File: src/rtl/serial_subtractor.sv
// Bit-serial A - B - BIN, LSB first, one full-subtractor step per clock.
// Define SERIAL_SUB_OVF_EN to add the signed-overflow output ovf.
module serial_subtractor #(
    parameter int WIDTH = 8
) (
    input  logic             clk,
    input  logic             rst_n,
    input  logic             start,
    input  logic [WIDTH-1:0] a,
    input  logic [WIDTH-1:0] b,
    input  logic             bin,
    output logic             busy,
    output logic             done,
    output logic [WIDTH-1:0] diff,
    output logic             bout
`ifdef SERIAL_SUB_OVF_EN
    ,
    output logic             ovf
`endif
);

    localparam int CW = $clog2(WIDTH) + 1;

    typedef enum logic [1:0] {
        IDLE,
        RUN,
        DONE
    } state_t;

    state_t state_q, state_d;

    logic [WIDTH-1:0] a_q, a_d;
    logic [WIDTH-1:0] b_q, b_d;
    logic [WIDTH-1:0] r_q, r_d;
    logic [WIDTH-1:0] diff_q, diff_d;
    logic [CW-1:0]    cnt_q, cnt_d;
    logic             br_q, br_d;
    logic             bout_q, bout_d;
    logic             d_bit;
    logic             br_next;
    logic             last;
    logic             load;
`ifdef SERIAL_SUB_OVF_EN
    logic             ovf_q, ovf_d;
`endif

    always_comb begin
        d_bit   = a_q[0] ^ b_q[0] ^ br_q;
        br_next = (~a_q[0] & b_q[0]) | (~(a_q[0] ^ b_q[0]) & br_q);
        last    = (cnt_q == CW'(WIDTH - 1));

        state_d = state_q;
        a_d     = a_q;
        b_d     = b_q;
        r_d     = r_q;
        diff_d  = diff_q;
        cnt_d   = cnt_q;
        br_d    = br_q;
        bout_d  = bout_q;
        load    = 1'b0;
`ifdef SERIAL_SUB_OVF_EN
        ovf_d   = ovf_q;
`endif

        unique case (state_q)
            IDLE: begin
                load = start;
            end
            RUN: begin
                a_d   = a_q >> 1;
                b_d   = b_q >> 1;
                r_d   = WIDTH'({d_bit, r_q} >> 1);
                br_d  = br_next;
                cnt_d = cnt_q + CW'(1);
                if (last) begin
                    state_d = DONE;
                    diff_d  = WIDTH'({d_bit, r_q} >> 1);
                    bout_d  = br_next;
`ifdef SERIAL_SUB_OVF_EN
                    // br_q is the borrow into the MSB on this final step
                    ovf_d   = br_q ^ br_next;
`endif
                end
            end
            DONE: begin
                load    = start;
                state_d = IDLE;
            end
            default: begin
                state_d = IDLE;
            end
        endcase

        if (load) begin
            state_d = RUN;
            a_d     = a;
            b_d     = b;
            br_d    = bin;
            r_d     = '0;
            cnt_d   = '0;
        end
    end

    always_ff @(posedge clk or negedge rst_n) begin
        if (!rst_n) begin
            state_q <= IDLE;
            a_q     <= '0;
            b_q     <= '0;
            r_q     <= '0;
            diff_q  <= '0;
            cnt_q   <= '0;
            br_q    <= 1'b0;
            bout_q  <= 1'b0;
        end else begin
            state_q <= state_d;
            a_q     <= a_d;
            b_q     <= b_d;
            r_q     <= r_d;
            diff_q  <= diff_d;
            cnt_q   <= cnt_d;
            br_q    <= br_d;
            bout_q  <= bout_d;
        end
    end

`ifdef SERIAL_SUB_OVF_EN
    always_ff @(posedge clk or negedge rst_n) begin
        if (!rst_n) begin
            ovf_q <= 1'b0;
        end else begin
            ovf_q <= ovf_d;
        end
    end

    assign ovf = ovf_q;
`endif

    assign busy = (state_q == RUN);
    assign done = (state_q == DONE);
    assign diff = diff_q;
    assign bout = bout_q;

endmodule
File: config.mk
export PLATFORM = ihp-sg13g2
export DESIGN_NAME = serial_subtractor
export DESIGN_NICKNAME = d
export VERILOG_FILES = /design/src/rtl/serial_subtractor.sv
export SDC_FILE = /design/constraint.sdc
export NUM_CORES = 1
export LEC_CHECK = 0
export BUFFER_PORTS_ARGS = -buffer_cell sg13g2_buf_2
export CAP_MARGIN = 0
export CELL_PAD_IN_SITES_DETAIL_PLACEMENT = 0
export CELL_PAD_IN_SITES_GLOBAL_PLACEMENT = 1
export CORE_ASPECT_RATIO = 1.4
export CORE_MARGIN = 22
export CORE_UTILIZATION = 40
export DETAILED_ROUTE_END_ITERATION = 8
export PLACE_DENSITY = 0.77
export SYNTH_ARGS = -nofsm -noshare
export SYNTH_HDL_FRONTEND = slang
export SYNTH_SLANG_ARGS = --single-unit
File: constraint.sdc
create_clock -name clk -period 1.1 [get_ports clk]
set_clock_uncertainty 0.15 [all_clocks]
set_input_delay 0 -clock clk [delete_from_list [all_inputs] [get_ports clk]]
set_output_delay 0 -clock clk [all_outputs]
set_load 0.05 [all_outputs]
# After elaboration in Yosys (flattened, before gate mapping)
# Index checks and enable logic that the tools add are counted.
[word_totals] regBits=40 inputBits=20 output_inout_bits=11 word_cells=40
[op_classes] n_addsub=1 n_eq_ne=5 mux=14 bitwise=7 n_reduce_logical=5
[op_table] op="$mux W8" count=6
[op_table] op="$mux W4" count=2
[op_table] op="$add A4 B1 Y4 const B" count=1
[op_table] op="$eq A4 B3 Y1 const B" count=1
[op_table] op="$mux W2" count=2
[op_table] op="$pmux W2 S2" count=1
[op_table] op="$reduce_and A2 Y1" count=2
[op_table] op="$mux W1" count=3
[op_table] op="$ne A3 B1 Y1 const B" count=1
[op_table] op="$and A1 B1 Y1" count=2
[op_table] op="$eq A2 B1 Y1 const B" count=1
[op_table] op="$eq A2 B2 Y1 const B" count=1
[op_table] op="$logic_not A2 Y1" count=1
[op_table] op="$ne A2 B2 Y1 const B" count=1
[op_table] op="$not A1 Y1" count=2
[op_table] op="$reduce_bool A2 Y1" count=1
[op_table] op="$reduce_or A2 Y1" count=1
[op_table] op="$xor A1 B1 Y1" count=2
[op_table] op="$or A1 B1 Y1" count=1

# Longest topological paths before layout
# Gate-level depths: netlist of run 1.
[depth] ltp_word=6 ltp_mapped=6 depth_no_buf=4

# Worst setup path before layout of run 1
# No wires, ideal clock.
[synth_timing] kind="flip-flop to flip-flop" from="reg state_q[0]" to="reg bout_q, in the netlist bout" setup_ns=0.123 arrival_ns=0.802 required_time_ns=0.827 setup_slack_ns=0.025 stages_incl_launch_ff=6 path_buffers=1 period_less_slack_ns=1.075 cell_sequence="dfrbpq_1 nor2b_2 nand4_1 nor2_2 buf_8 mux2_1"
[synth_via] elab_chain_cells=2
[synth_rtl] element="start, declared" line="30" source="state_t state_q, state_d;"
[synth_rtl] element="start signal, assigned" line="115" source="state_q <= state_d;"
[synth_rtl] element="$eq A2 B1 Y1" line="65" source="unique case (state_q)"
[synth_rtl] element="$reduce_and A2 Y1 (no line)"
[synth_rtl] element="end signal, assigned" line="122" source="bout_q <= bout_d;"
[synth_rtl] element="end, declared" line="38" source="logic bout_q, bout_d;"
# No other way between the ends.
# A chain may end at the register's enable or synchronous reset.

# Worst setup path after layout of run 1
[layout_timing] from="reg state_q[0]" to="reg diff_q[3], in the netlist diff[3]"
[layout_via] elab_chain_cells=2
[layout_rtl] element="$eq A2 B1 Y1" line="65"
[layout_rtl] element="$reduce_and A2 Y1 (no line)"
[layout_rtl] element="end signal, assigned" line="119" source="diff_q <= diff_d;"
[layout_rtl] element="end, declared" line="35" source="logic [WIDTH-1:0] diff_q, diff_d;"
# No other way between the ends.

==> out/metrics.yaml, run 1 <==
post_route_cells_drive_above_1_share_pct: 23.0
violations: "negative setup slack"
layout_commonest_cell: "sg13g2_dfrbpq_1"
r2r_end: "diff[3]$_DFFE_PN0P_"
n_fill_cell: 386
worst_r2r_path_depth: 5
syn-num-nets: 164
leakage_uw: 0.228
cell_with_the_biggest_individual_delay_on_the_critical_path: "sg13g2_dfrbpq_1"
relative_max_transition_margin_pct: 91.0
synthCells: 144
wl_per_cell_um: 23.2
design.die.area_mm2: 0.0169
floorplan.die.width_um: 116
tritoncts_clock_tree: "done"
pin_count_of_the_biggest_net_entering_global_routing: 9
critPathArrivalTime_ns: 1.07
antenna-diode-count: 0
min_period_over_period_pct: 101
top_cell_type_by_total_area_after_synthesis: "sg13g2_dfrbpq_1"
cts_num_sinks: 39
design.final.nets: 247
tapCellCount: 0
synth_top_area_share_pct: 65.1
cts_buffer_depth: 2
timing_worst_setup_path_type: "register to register"
drtAntennaViolNets: 0
portBuffers: 30
placedInstanceArea_mm2: 0.00336
outcome: "finished with violations"
coreArea_mm2: 0.00708
die_boundary_height_um: 145
htree_levels: 3
clkSlewWorstSetupHoldPaths_ns: 0.04
vias: 1265
areaGrowthSynthToFinish_pct: 31.5
sequential_cell_area_in_the_final_layout_mm2: 0.00191
starting_density_of_the_core_pct: 41.5
grt_overflow_total: 0
dpl.hpwl_um: 4010
drc: 0
first_pass_iters: 4
cp_max_fo: 8
hp-start: "b_q[2]$_DFFE_PN0P_"
critical_path_startpoint_category: "register"
whs_path_depth: 2
design.portCount: 31
fanout_violations: 0
p_per_area_mw_per_mm2: 1340
insertion_delay_ns: 0.23
final.setup.tns_ns: -0.0471
timing.reg2reg.setup_slack_ns: -0.01
grt_pass1_vias: 1370
clock_tree.root_cell: "sg13g2_buf_4"
reg2reg_launch_point: "state_q[0]$_DFFE_PN0P_"
place.gp.congestion: 0.519
vdd_ir_max_mv: 12.0
finalCriticalPeriod_ns: 1.11
yosys_register_bits: 39
hold_end: "b_q[2]$_DFFE_PN0P_"
synth_area_mm2: 0.00293
number_of_drc_markers_after_the_initial_detailed_route_iteration: 80
number_of_core_rows: 26
via_per_inst: 5.60
drv.max_cap_violation_count: 0
synth_area_per_cell_um2: 20.4
antenna_violations_before_repair: 0
footprint_of_the_multi_input_gates_um2: 893
ys_seq_area_share_pct: 65.1
yosys-top-cells-area: "sg13g2_dfrbpq_1 65%, sg13g2_a22oi_1 8.9%, sg13g2_nand2_1 8.2%, sg13g2_mux2_1 5.6%, sg13g2_inv_1 1.7%"
first_pass_grt_wire_length_um: 8570
post-route-worst-setup-slack_ns: -0.00981
grt_setup_unrepaired: "true"
finalMaxSlewViolations: 0
cp_cell_sequence: "nor2b_2, nand4_1, nor2_2, buf_8, mux2_1"
synth.lib_cells_used.distinct: 19
delay_contributed_by_the_slowest_stage_of_the_critical_path_ns: 0.18
detail_route.wirelength_um: 5240
setup_violations: 8
hp-class: "register to register"
required_ns: 1.06
finalHoldViolations: 0
layout.cells.most_common_list: "39 x sg13g2_dfrbpq_1, 35 x sg13g2_buf_2, 33 x sg13g2_nand2_1"
postLayoutCellArea_mm2: 0.00386
end_kind: "register"
fmaxAchievable_mhz: 901
worstMarginPinSlew_ns: 0.226
globalRouteTotalUtil_pct: 4.65
cts_made_buffers: 9
synth_warnings: 1
==> metrics by stage <==
step | power (uW) | utilization [%] | instances | hold WS [ns] | worst slack (ns)
6_report | 5160 | 54.5 | 226 | 0.142 | -0.00981
5_1_grt | 5440 | 54.5 | 226 | 0.154 | -0.0779
4_1_cts | 5170 | 54.1 | 223 | 0.144 | 0.00161
3_5_place_dp | 4500 | 47.5 | 193 | 0.0389 | -0.0150
3_3_place_gp | 4430 | 47.5 | 193 | 0.0388 | 0.0197
2_1_floorplan | 4000 | - | 144 | -0.0530 | 0.0248
==> how the worst max path moves through the flow <==
stage,start,end,depth (start not counted)
6_report,state_q[0]$_DFFE_PN0P_,diff[3]$_DFFE_PN0P_,5
5_1_grt,state_q[0]$_DFFE_PN0P_,bout$_DFFE_PN0P_,5
4_1_cts,state_q[0]$_DFFE_PN0P_,diff[3]$_DFFE_PN0P_,5
3_5_place_dp,state_q[0]$_DFFE_PN0P_,diff[5]$_DFFE_PN0P_,5
3_3_place_gp,state_q[0]$_DFFE_PN0P_,b_q[5]$_DFFE_PN0P_,6
2_1_floorplan,state_q[0]$_DFFE_PN0P_,bout$_DFFE_PN0P_,5
==> area by class of cell <==
| class | instances | area share, % |
|---|---|---|
| Inverter | 9 | 1.27 |
| Sequential cell | 39 | 49.5 |
| Timing Repair Buffer | 80 | 22.6 |
| Clock buffer | 9 | 3.39 |
| Multi-Input combinational cell | 88 | 23.1 |
| Clock inverter | 1 | 0.141 |
==> kinds of logic after synthesis <==
| kind of cell | Yosys count | share of synthesized area, % |
|---|---|---|
| xor gates and xnor gates | 5 | 2.47 |
| muxes | 9 | 5.57 |
| and+or+nand+nor | 48 | 12.9 |
| AOI/OAI and AO/OA | 26 | 9.50 |
| buffers and inverters | 17 | 4.45 |
| DFF | 39 | 65.1 |
==> power by group <==
group	switching, uW	internal (uW)	total [uW]
logic	861	680	1540
clock network	299	302	601
registers	227	2790	3020
==> what timing repair did <==
item / 4_1_cts / 5_1_grt
setup buffers: 1 / 4
endpoints found under the setup margin: 23 / 30
hold buffers: 19 / 0
endpoints found under the hold margin: 22 / 0
gates cloned: 0 / 0
pin swaps: 2 / 2
gates resized for setup: 5 / 2
==> metal layers <==
metal	GRT usage (%)	vias up	wire (um)
Metal4	0	0	50
Metal5	0	-	0
Metal3	7.34	17	2310
Metal2	11.8	561	2880
Metal1	-	687	-
==> registers in the layout, summed over array words and instances, names as in the netlist <==
| name | flops |
|---|---|
| cnt_q | 4 |
| b_q | 8 |
| br_q | 1 |
| state_q | 2 |
| bout | 1 |
| diff | 8 |
| a_q | 8 |
| r_q | 7 |
==> worst max-delay path: cells and delay by family (launching register included) <==
| family | cells | cell delay, ns |
|---|---|---|
| and+or+nand+nor | 3 | 0.39 |
| DFF | 1 | 0.18 |
| muxes | 1 | 0.15 |
| buffers and inverters | 1 | 0.12 |
==> synth_stat cells <==
library cell	count
sg13g2_nor2b_2	1
sg13g2_dfrbpq_1	39
sg13g2_xnor2_1	3
sg13g2_nand4_1	1
sg13g2_buf_8	1
sg13g2_nor2_2	2
sg13g2_mux2_1	9
sg13g2_a21oi_1	1
sg13g2_nand3_1	3
sg13g2_buf_1	3
sg13g2_nor2b_1	2
sg13g2_nand2b_1	2
sg13g2_a22oi_1	24
sg13g2_inv_1	9
sg13g2_xor2_1	2
sg13g2_buf_2	4
sg13g2_o21ai_1	1
sg13g2_nor2_1	4
sg13g2_nand2_1	33
(Power assumes the default switching activity.)
==> run 2, diff against run 1 <==
--- a/config.mk
+++ b/config.mk
@@ -14,6 +14,7 @@
 export CORE_UTILIZATION = 40
 export DETAILED_ROUTE_END_ITERATION = 8
 export PLACE_DENSITY = 0.77
+export SKIP_CTS_REPAIR_TIMING = 1
 export SYNTH_ARGS = -nofsm -noshare
 export SYNTH_HDL_FRONTEND = slang
 export SYNTH_SLANG_ARGS = --single-unit
==> out/metrics.yaml, run 2 (synthesis results as in run 1) <==
wl_per_cell_um: 23.1  # -0.23%
fmaxAchievable_mhz: 916  # +1.7%
via_per_inst: 5.63  # +0.63%
leakage_uw: 0.227  # -0.19%
cts_made_buffers: 9  # unchanged
power_frac_clock_pct: 11.6  # about the same
pin_count_of_the_biggest_net_entering_global_routing: 9  # unchanged
areaGrowthSynthToFinish_pct: 31.5  # unchanged
globalRouteTotalUtil_pct: 4.47  # -0.18 points
wl_metal3_um: 2340  # +1.4%
end_kind: "register"
vdd_ir_max_mv: 11.0  # -8.2%
seqPwrFrac_pct: 58.6  # about the same
cts_buffer_depth: 2  # unchanged
critical_path_startpoint_category: "register"
combinationalPowerShare_pct: 29.9  # about the same
reg2reg_launch_point: "state_q[0]$_DFFE_PN0P_"
vias: 1273  # +0.63%
dpl.hpwl_um: 4010  # unchanged
utilization_pct: 54.5  # unchanged
portBuffers: 30  # unchanged
starting_density_of_the_core_pct: 41.5  # unchanged
cellInternalPower_uw: 3770  # about the same
worst_r2r_path_depth: 5  # unchanged
p_per_area_mw_per_mm2: 1330  # -0.12%
timing.reg2reg.setup_slack_ns: 0.008  # +0.02 ns
drv.max_cap_violation_count: 0  # unchanged
relative_max_transition_margin_pct: 90.9  # about the same
finalMaxSlewViolations: 0  # unchanged
min_period_over_period_pct: 99.2  # -1.7 points
clock_tree.root_cell: "sg13g2_buf_4"
drtAntennaViolNets: 0  # unchanged
route.layer.metal2.wl_um: 2830  # -2.0%
crit_end: "diff[3]$_DFFE_PN0P_"
footprint_of_the_multi_input_gates_um2: 893  # unchanged
die_boundary_height_um: 145  # unchanged
finalCriticalPeriod_ns: 1.09  # -0.0183 ns
cts_num_sinks: 39  # unchanged
timing_worst_setup_path_type: "register to register"
switching_share_pct: 26.8  # -0.098 points
grt_overflow_total: 0  # unchanged
total_switching_power_uw: 1380  # -0.48%
coreArea_mm2: 0.00708  # unchanged
insertion_delay_ns: 0.22  # about the same
critPathArrivalTime_ns: 1.05  # -0.02 ns
clkSlewWorstSetupHoldPaths_ns: 0.04  # about the same
cp_max_fo: 8  # unchanged
worstMarginPinSlew_ns: 0.227  # +0.00154 ns
first_pass_iters: 4  # unchanged
hp-start: "b_q[2]$_DFFE_PN0P_"
required_ns: 1.05  # about the same
tritoncts_clock_tree: "done"
total_power_uw: 5150  # -0.12%
drc: 0  # unchanged
post_route_cells_drive_above_1_share_pct: 23.0  # unchanged
grt_setup_unrepaired: "true"
outcome: "finished clean"
r2r_end: "diff[3]$_DFFE_PN0P_"
postLayoutCellArea_mm2: 0.00386  # unchanged
tapCellCount: 0  # unchanged
antenna-diode-count: 0  # unchanged
final.setup.tns_ns: 0  # +0.0471 ns
fanout_violations: 0  # unchanged
antenna_violations_before_repair: 0  # unchanged
metal4_wirelength_um: 63  # +26%
hp-class: "register to register"
placedInstanceArea_mm2: 0.00336  # unchanged
floorplan.die.width_um: 116  # unchanged
number_of_drc_markers_after_the_initial_detailed_route_iteration: 56  # -30%
design.die.area_mm2: 0.0169  # unchanged
htree_levels: 3  # unchanged
n_fill_cell: 387  # +0.26%
first_pass_grt_wire_length_um: 8180  # -4.5%
final.hold.worst_slack_ns: 0.142  # -0.0000590 ns
number_of_core_rows: 26  # unchanged
detail_route.wirelength_um: 5230  # -0.23%
design.final.nets: 247  # unchanged
highest_routed_layer: "Metal4"
first_element_of_the_critical_path: "state_q[0]$_DFFE_PN0P_"
layout_commonest_cell: "sg13g2_dfrbpq_1"
finalHoldViolations: 0  # unchanged
grt_pass1_vias: 1309  # -4.5%
layout.cells.most_common_list: "39 x sg13g2_dfrbpq_1, 35 x sg13g2_buf_2, 33 x sg13g2_nand2_1"
sequential_cell_area_in_the_final_layout_mm2: 0.00191  # unchanged
setup_violations: 0  # -8
place.gp.congestion: 0.519  # unchanged
design.portCount: 31  # unchanged
run 2: worst max-delay path, cell delays in order, from the launching register on:
cell	delay (ns)
sg13g2_dfrbpq_1	0.18
sg13g2_nor2b_2	0.11
sg13g2_nand4_1	0.14
sg13g2_nor2_2	0.13
sg13g2_buf_8	0.11
sg13g2_mux2_1	0.15
run 2: layout make-up:
type | instances | area share [%]
clock buffer | 9 | 3.39
clock inverter | 1 | 0.141
inverter | 9 | 1.27
multi-input combinational | 88 | 23.1
sequential | 39 | 49.5
timing repair buffer | 80 | 22.6
run 2: power by group through the flow:
stage | Combinational, uW | Sequential, uW | Clock (uW)
after floorplan | 779 | 3220 | 0
after detailed placement | 1450 | 3050 | 0
after global routing | 1680 | 3080 | 681
final | 1540 | 3020 | 596
after global placement | 1410 | 3020 | 0
after CTS | 1460 | 3030 | 620
run 2: metrics by stage:
step	std cells	worst slack [ns]
6_report	226	0.00844
5_1_grt	226	-0.0672
4_1_cts	203	-0.0379
3_5_place_dp	193	-0.0150
3_3_place_gp	193	0.0197
2_1_floorplan	144	0.0248
run 2: worst min-delay path by stage:
stage,endpoint,slack (ns),depth (start not counted)
floorplan,a_q[0]$_DFFE_PN0P_,-0.05,0
global placement,a_q[4]$_DFFE_PN0P_,0.04,3
detailed placement,a_q[1]$_DFFE_PN0P_,0.04,3
CTS,b_q[2]$_DFFE_PN0P_,-0.19,3
global route,a_q[5]$_DFFE_PN0P_,0.15,2
finish,b_q[2]$_DFFE_PN0P_,0.14,2
run 2: per-layer routing:
metal / vias up / global-route usage [%]
Metal5: - / 0
Metal4: 0 / 0
Metal3: 19 / 7.30
Metal2: 568 / 11.0
Metal1: 686 / -
==> run 3, diff against run 2 <==
--- a/config.mk
+++ b/config.mk
@@ -7,13 +7,11 @@
 export LEC_CHECK = 0
 export BUFFER_PORTS_ARGS = -buffer_cell sg13g2_buf_2
 export CAP_MARGIN = 0
-export CELL_PAD_IN_SITES_DETAIL_PLACEMENT = 0
-export CELL_PAD_IN_SITES_GLOBAL_PLACEMENT = 1
 export CORE_ASPECT_RATIO = 1.4
 export CORE_MARGIN = 22
-export CORE_UTILIZATION = 40
+export CORE_UTILIZATION = 45
 export DETAILED_ROUTE_END_ITERATION = 8
-export PLACE_DENSITY = 0.77
+export PLACE_DENSITY = 0.72
 export SKIP_CTS_REPAIR_TIMING = 1
 export SYNTH_ARGS = -nofsm -noshare
 export SYNTH_HDL_FRONTEND = slang
==> out/metrics.yaml, run 3 (synthesis results as in run 1) <==
insertion_delay_ns: 0.22  # about the same
floorplan.die.width_um: 112  # -3.6%
globalRouteTotalUtil_pct: 4.70  # +0.23 points
hp-class: "register to register"
layout_commonest_cell: "sg13g2_dfrbpq_1"
worstMarginPinSlew_ns: 0.220  # -0.00714 ns
p_per_area_mw_per_mm2: 1340  # +0.17%
design.final.nets: 243  # -1.6%
fmaxAchievable_mhz: 894  # -2.5%
drc: 0  # unchanged
sequential_cell_area_in_the_final_layout_mm2: 0.00191  # unchanged
final.hold.worst_slack_ns: 0.144  # +0.00213 ns
cell_with_the_biggest_individual_delay_on_the_critical_path: "sg13g2_dfrbpq_1"
cp_cell_sequence: "nor2b_2, nand4_1, nor2_2, buf_8, mux2_1"
relative_max_transition_margin_pct: 91.2  # +0.29 points
violations: "negative setup slack"
grt_pass1_vias: 1232  # -5.9%
drv.max_cap_violation_count: 0  # unchanged
timing.reg2reg.setup_slack_ns: -0.02  # -0.03 ns
clock_tree.root_cell: "sg13g2_buf_4"
finalHoldViolations: 0  # unchanged
pin_count_of_the_biggest_net_entering_global_routing: 9  # unchanged
total_power_uw: 5130  # -0.40%
vias: 1242  # -2.4%
number_of_core_rows: 25  # -3.8%
number_of_drc_markers_after_the_initial_detailed_route_iteration: 74  # +32%
detail_route.wirelength_um: 5140  # -1.7%
post_route_cells_drive_above_1_share_pct: 24.8  # +1.8 points
postLayoutCellArea_mm2: 0.00384  # -0.56%
portBuffers: 30  # unchanged
antenna-diode-count: 0  # unchanged
min_period_over_period_pct: 102  # +2.5 points
critical_path_startpoint_category: "register"
finalCriticalPeriod_ns: 1.12  # +0.0275 ns
end_kind: "register"
setup_violations: 8  # +8
placedInstanceArea_mm2: 0.00336  # -0.11%
first_pass_iters: 4  # unchanged
outcome: "finished with violations"
vdd_ir_max_mv: 11.2  # +1.8%
dpl.hpwl_um: 3830  # -4.5%
dp_worst_setup_slack_ns: 0.00106  # +0.0160 ns
cts_buffer_depth: 2  # unchanged
post-route-worst-setup-slack_ns: -0.0191  # -0.0275 ns
critPathArrivalTime_ns: 1.08  # +0.03 ns
footprint_of_the_multi_input_gates_um2: 896  # +0.41%
tritoncts_clock_tree: "done"
tapCellCount: 0  # unchanged
coreArea_mm2: 0.00644  # -9.0%
starting_density_of_the_core_pct: 45.5  # +4.1 points
layout.cells.most_common_list: "39 x sg13g2_dfrbpq_1, 37 x sg13g2_buf_2, 33 x sg13g2_nand2_1"
cts_made_buffers: 9  # unchanged
leakage_uw: 0.192  # -15%
design.portCount: 31  # unchanged
finalMaxSlewViolations: 0  # unchanged
cts_num_sinks: 39  # unchanged
n_fill_cell: 317  # -18%
cp_max_fo: 8  # unchanged
design.die.area_mm2: 0.0157  # -7.4%
final.setup.tns_ns: -0.0504  # -0.0504 ns
clkSlewWorstSetupHoldPaths_ns: 0.04  # about the same
htree_levels: 3  # unchanged
timing_worst_setup_path_type: "register to register"
via_per_inst: 5.59  # -0.68%
die_boundary_height_um: 140  # -4.0%
place.gp.congestion: 0.508  # -2.2%
areaGrowthSynthToFinish_pct: 30.8
required_ns: 1.06  # about the same
wl_per_cell_um: 23.1  # about the same
grt_overflow_total: 0  # unchanged
delay_contributed_by_the_slowest_stage_of_the_critical_path_ns: 0.18  # about the same
antenna_violations_before_repair: 0  # unchanged
fanout_violations: 0  # unchanged
first_pass_grt_wire_length_um: 7700  # -5.9%
drtAntennaViolNets: 0  # unchanged
grt_setup_unrepaired: "true"
==> run 3: changes by cell type in the layout (fill, tap and decap cells not counted), sizes merged <==
cell / change
buf: -4
==> run 3: worst max-delay path: cells and delay by family (launching register included) <==
family        cells  cell delay [ns]
flops             1             0.18
buf+inv           1             0.11
mux               1             0.16
simple gates      3             0.40
==> run 3: power breakdown <==
| group | internal, uW | switching [uW] |
|---|---|---|
| combinational | 665 | 842 |
| clock | 302 | 291 |
| sequential | 2790 | 241 |
==> run 3: worst paths after layout <==
kind                                        to                    from  depth (start not counted)
hold / removal              a_q[2]$_DFFE_PN0P_      a_q[2]$_DFFE_PN0P_                          2
setup / recovery           diff[5]$_DFFE_PN0P_  state_q[0]$_DFFE_PN0P_                          5
max in group asynchronous   r_q[1]$_DFFE_PN0P_                   rst_n                          4
hold reg to reg             a_q[2]$_DFFE_PN0P_      a_q[2]$_DFFE_PN0P_                          2
min in group asynchronous   a_q[7]$_DFFE_PN0P_                   rst_n                          2
setup reg to reg           diff[5]$_DFFE_PN0P_  state_q[0]$_DFFE_PN0P_                          5
==> run 3: per-layer routing <==
layer	track usage, %	share of wire (%)	routed length, um
Metal5	0	0	0
Metal3	7.48	43	2230
Metal2	11.8	56	2900
Metal4	0	0.27	14
==> run 3: area by class of cell <==
cell class / instances / share of cell area (%)
repair buffers: 76 / 22.0
flip-flops and latches: 39 / 49.8
multi-input cells: 88 / 23.4
clock inverters: 1 / 0.142
clock buffers: 9 / 3.40
inverters: 9 / 1.28
==> run 3: metrics by stage <==
stage	util, %	cells
finish	59.6	222
detailed placement	52.1	192
CTS	54.2	202
floorplan	-	144
global placement	52.1	192
global route	59.6	222
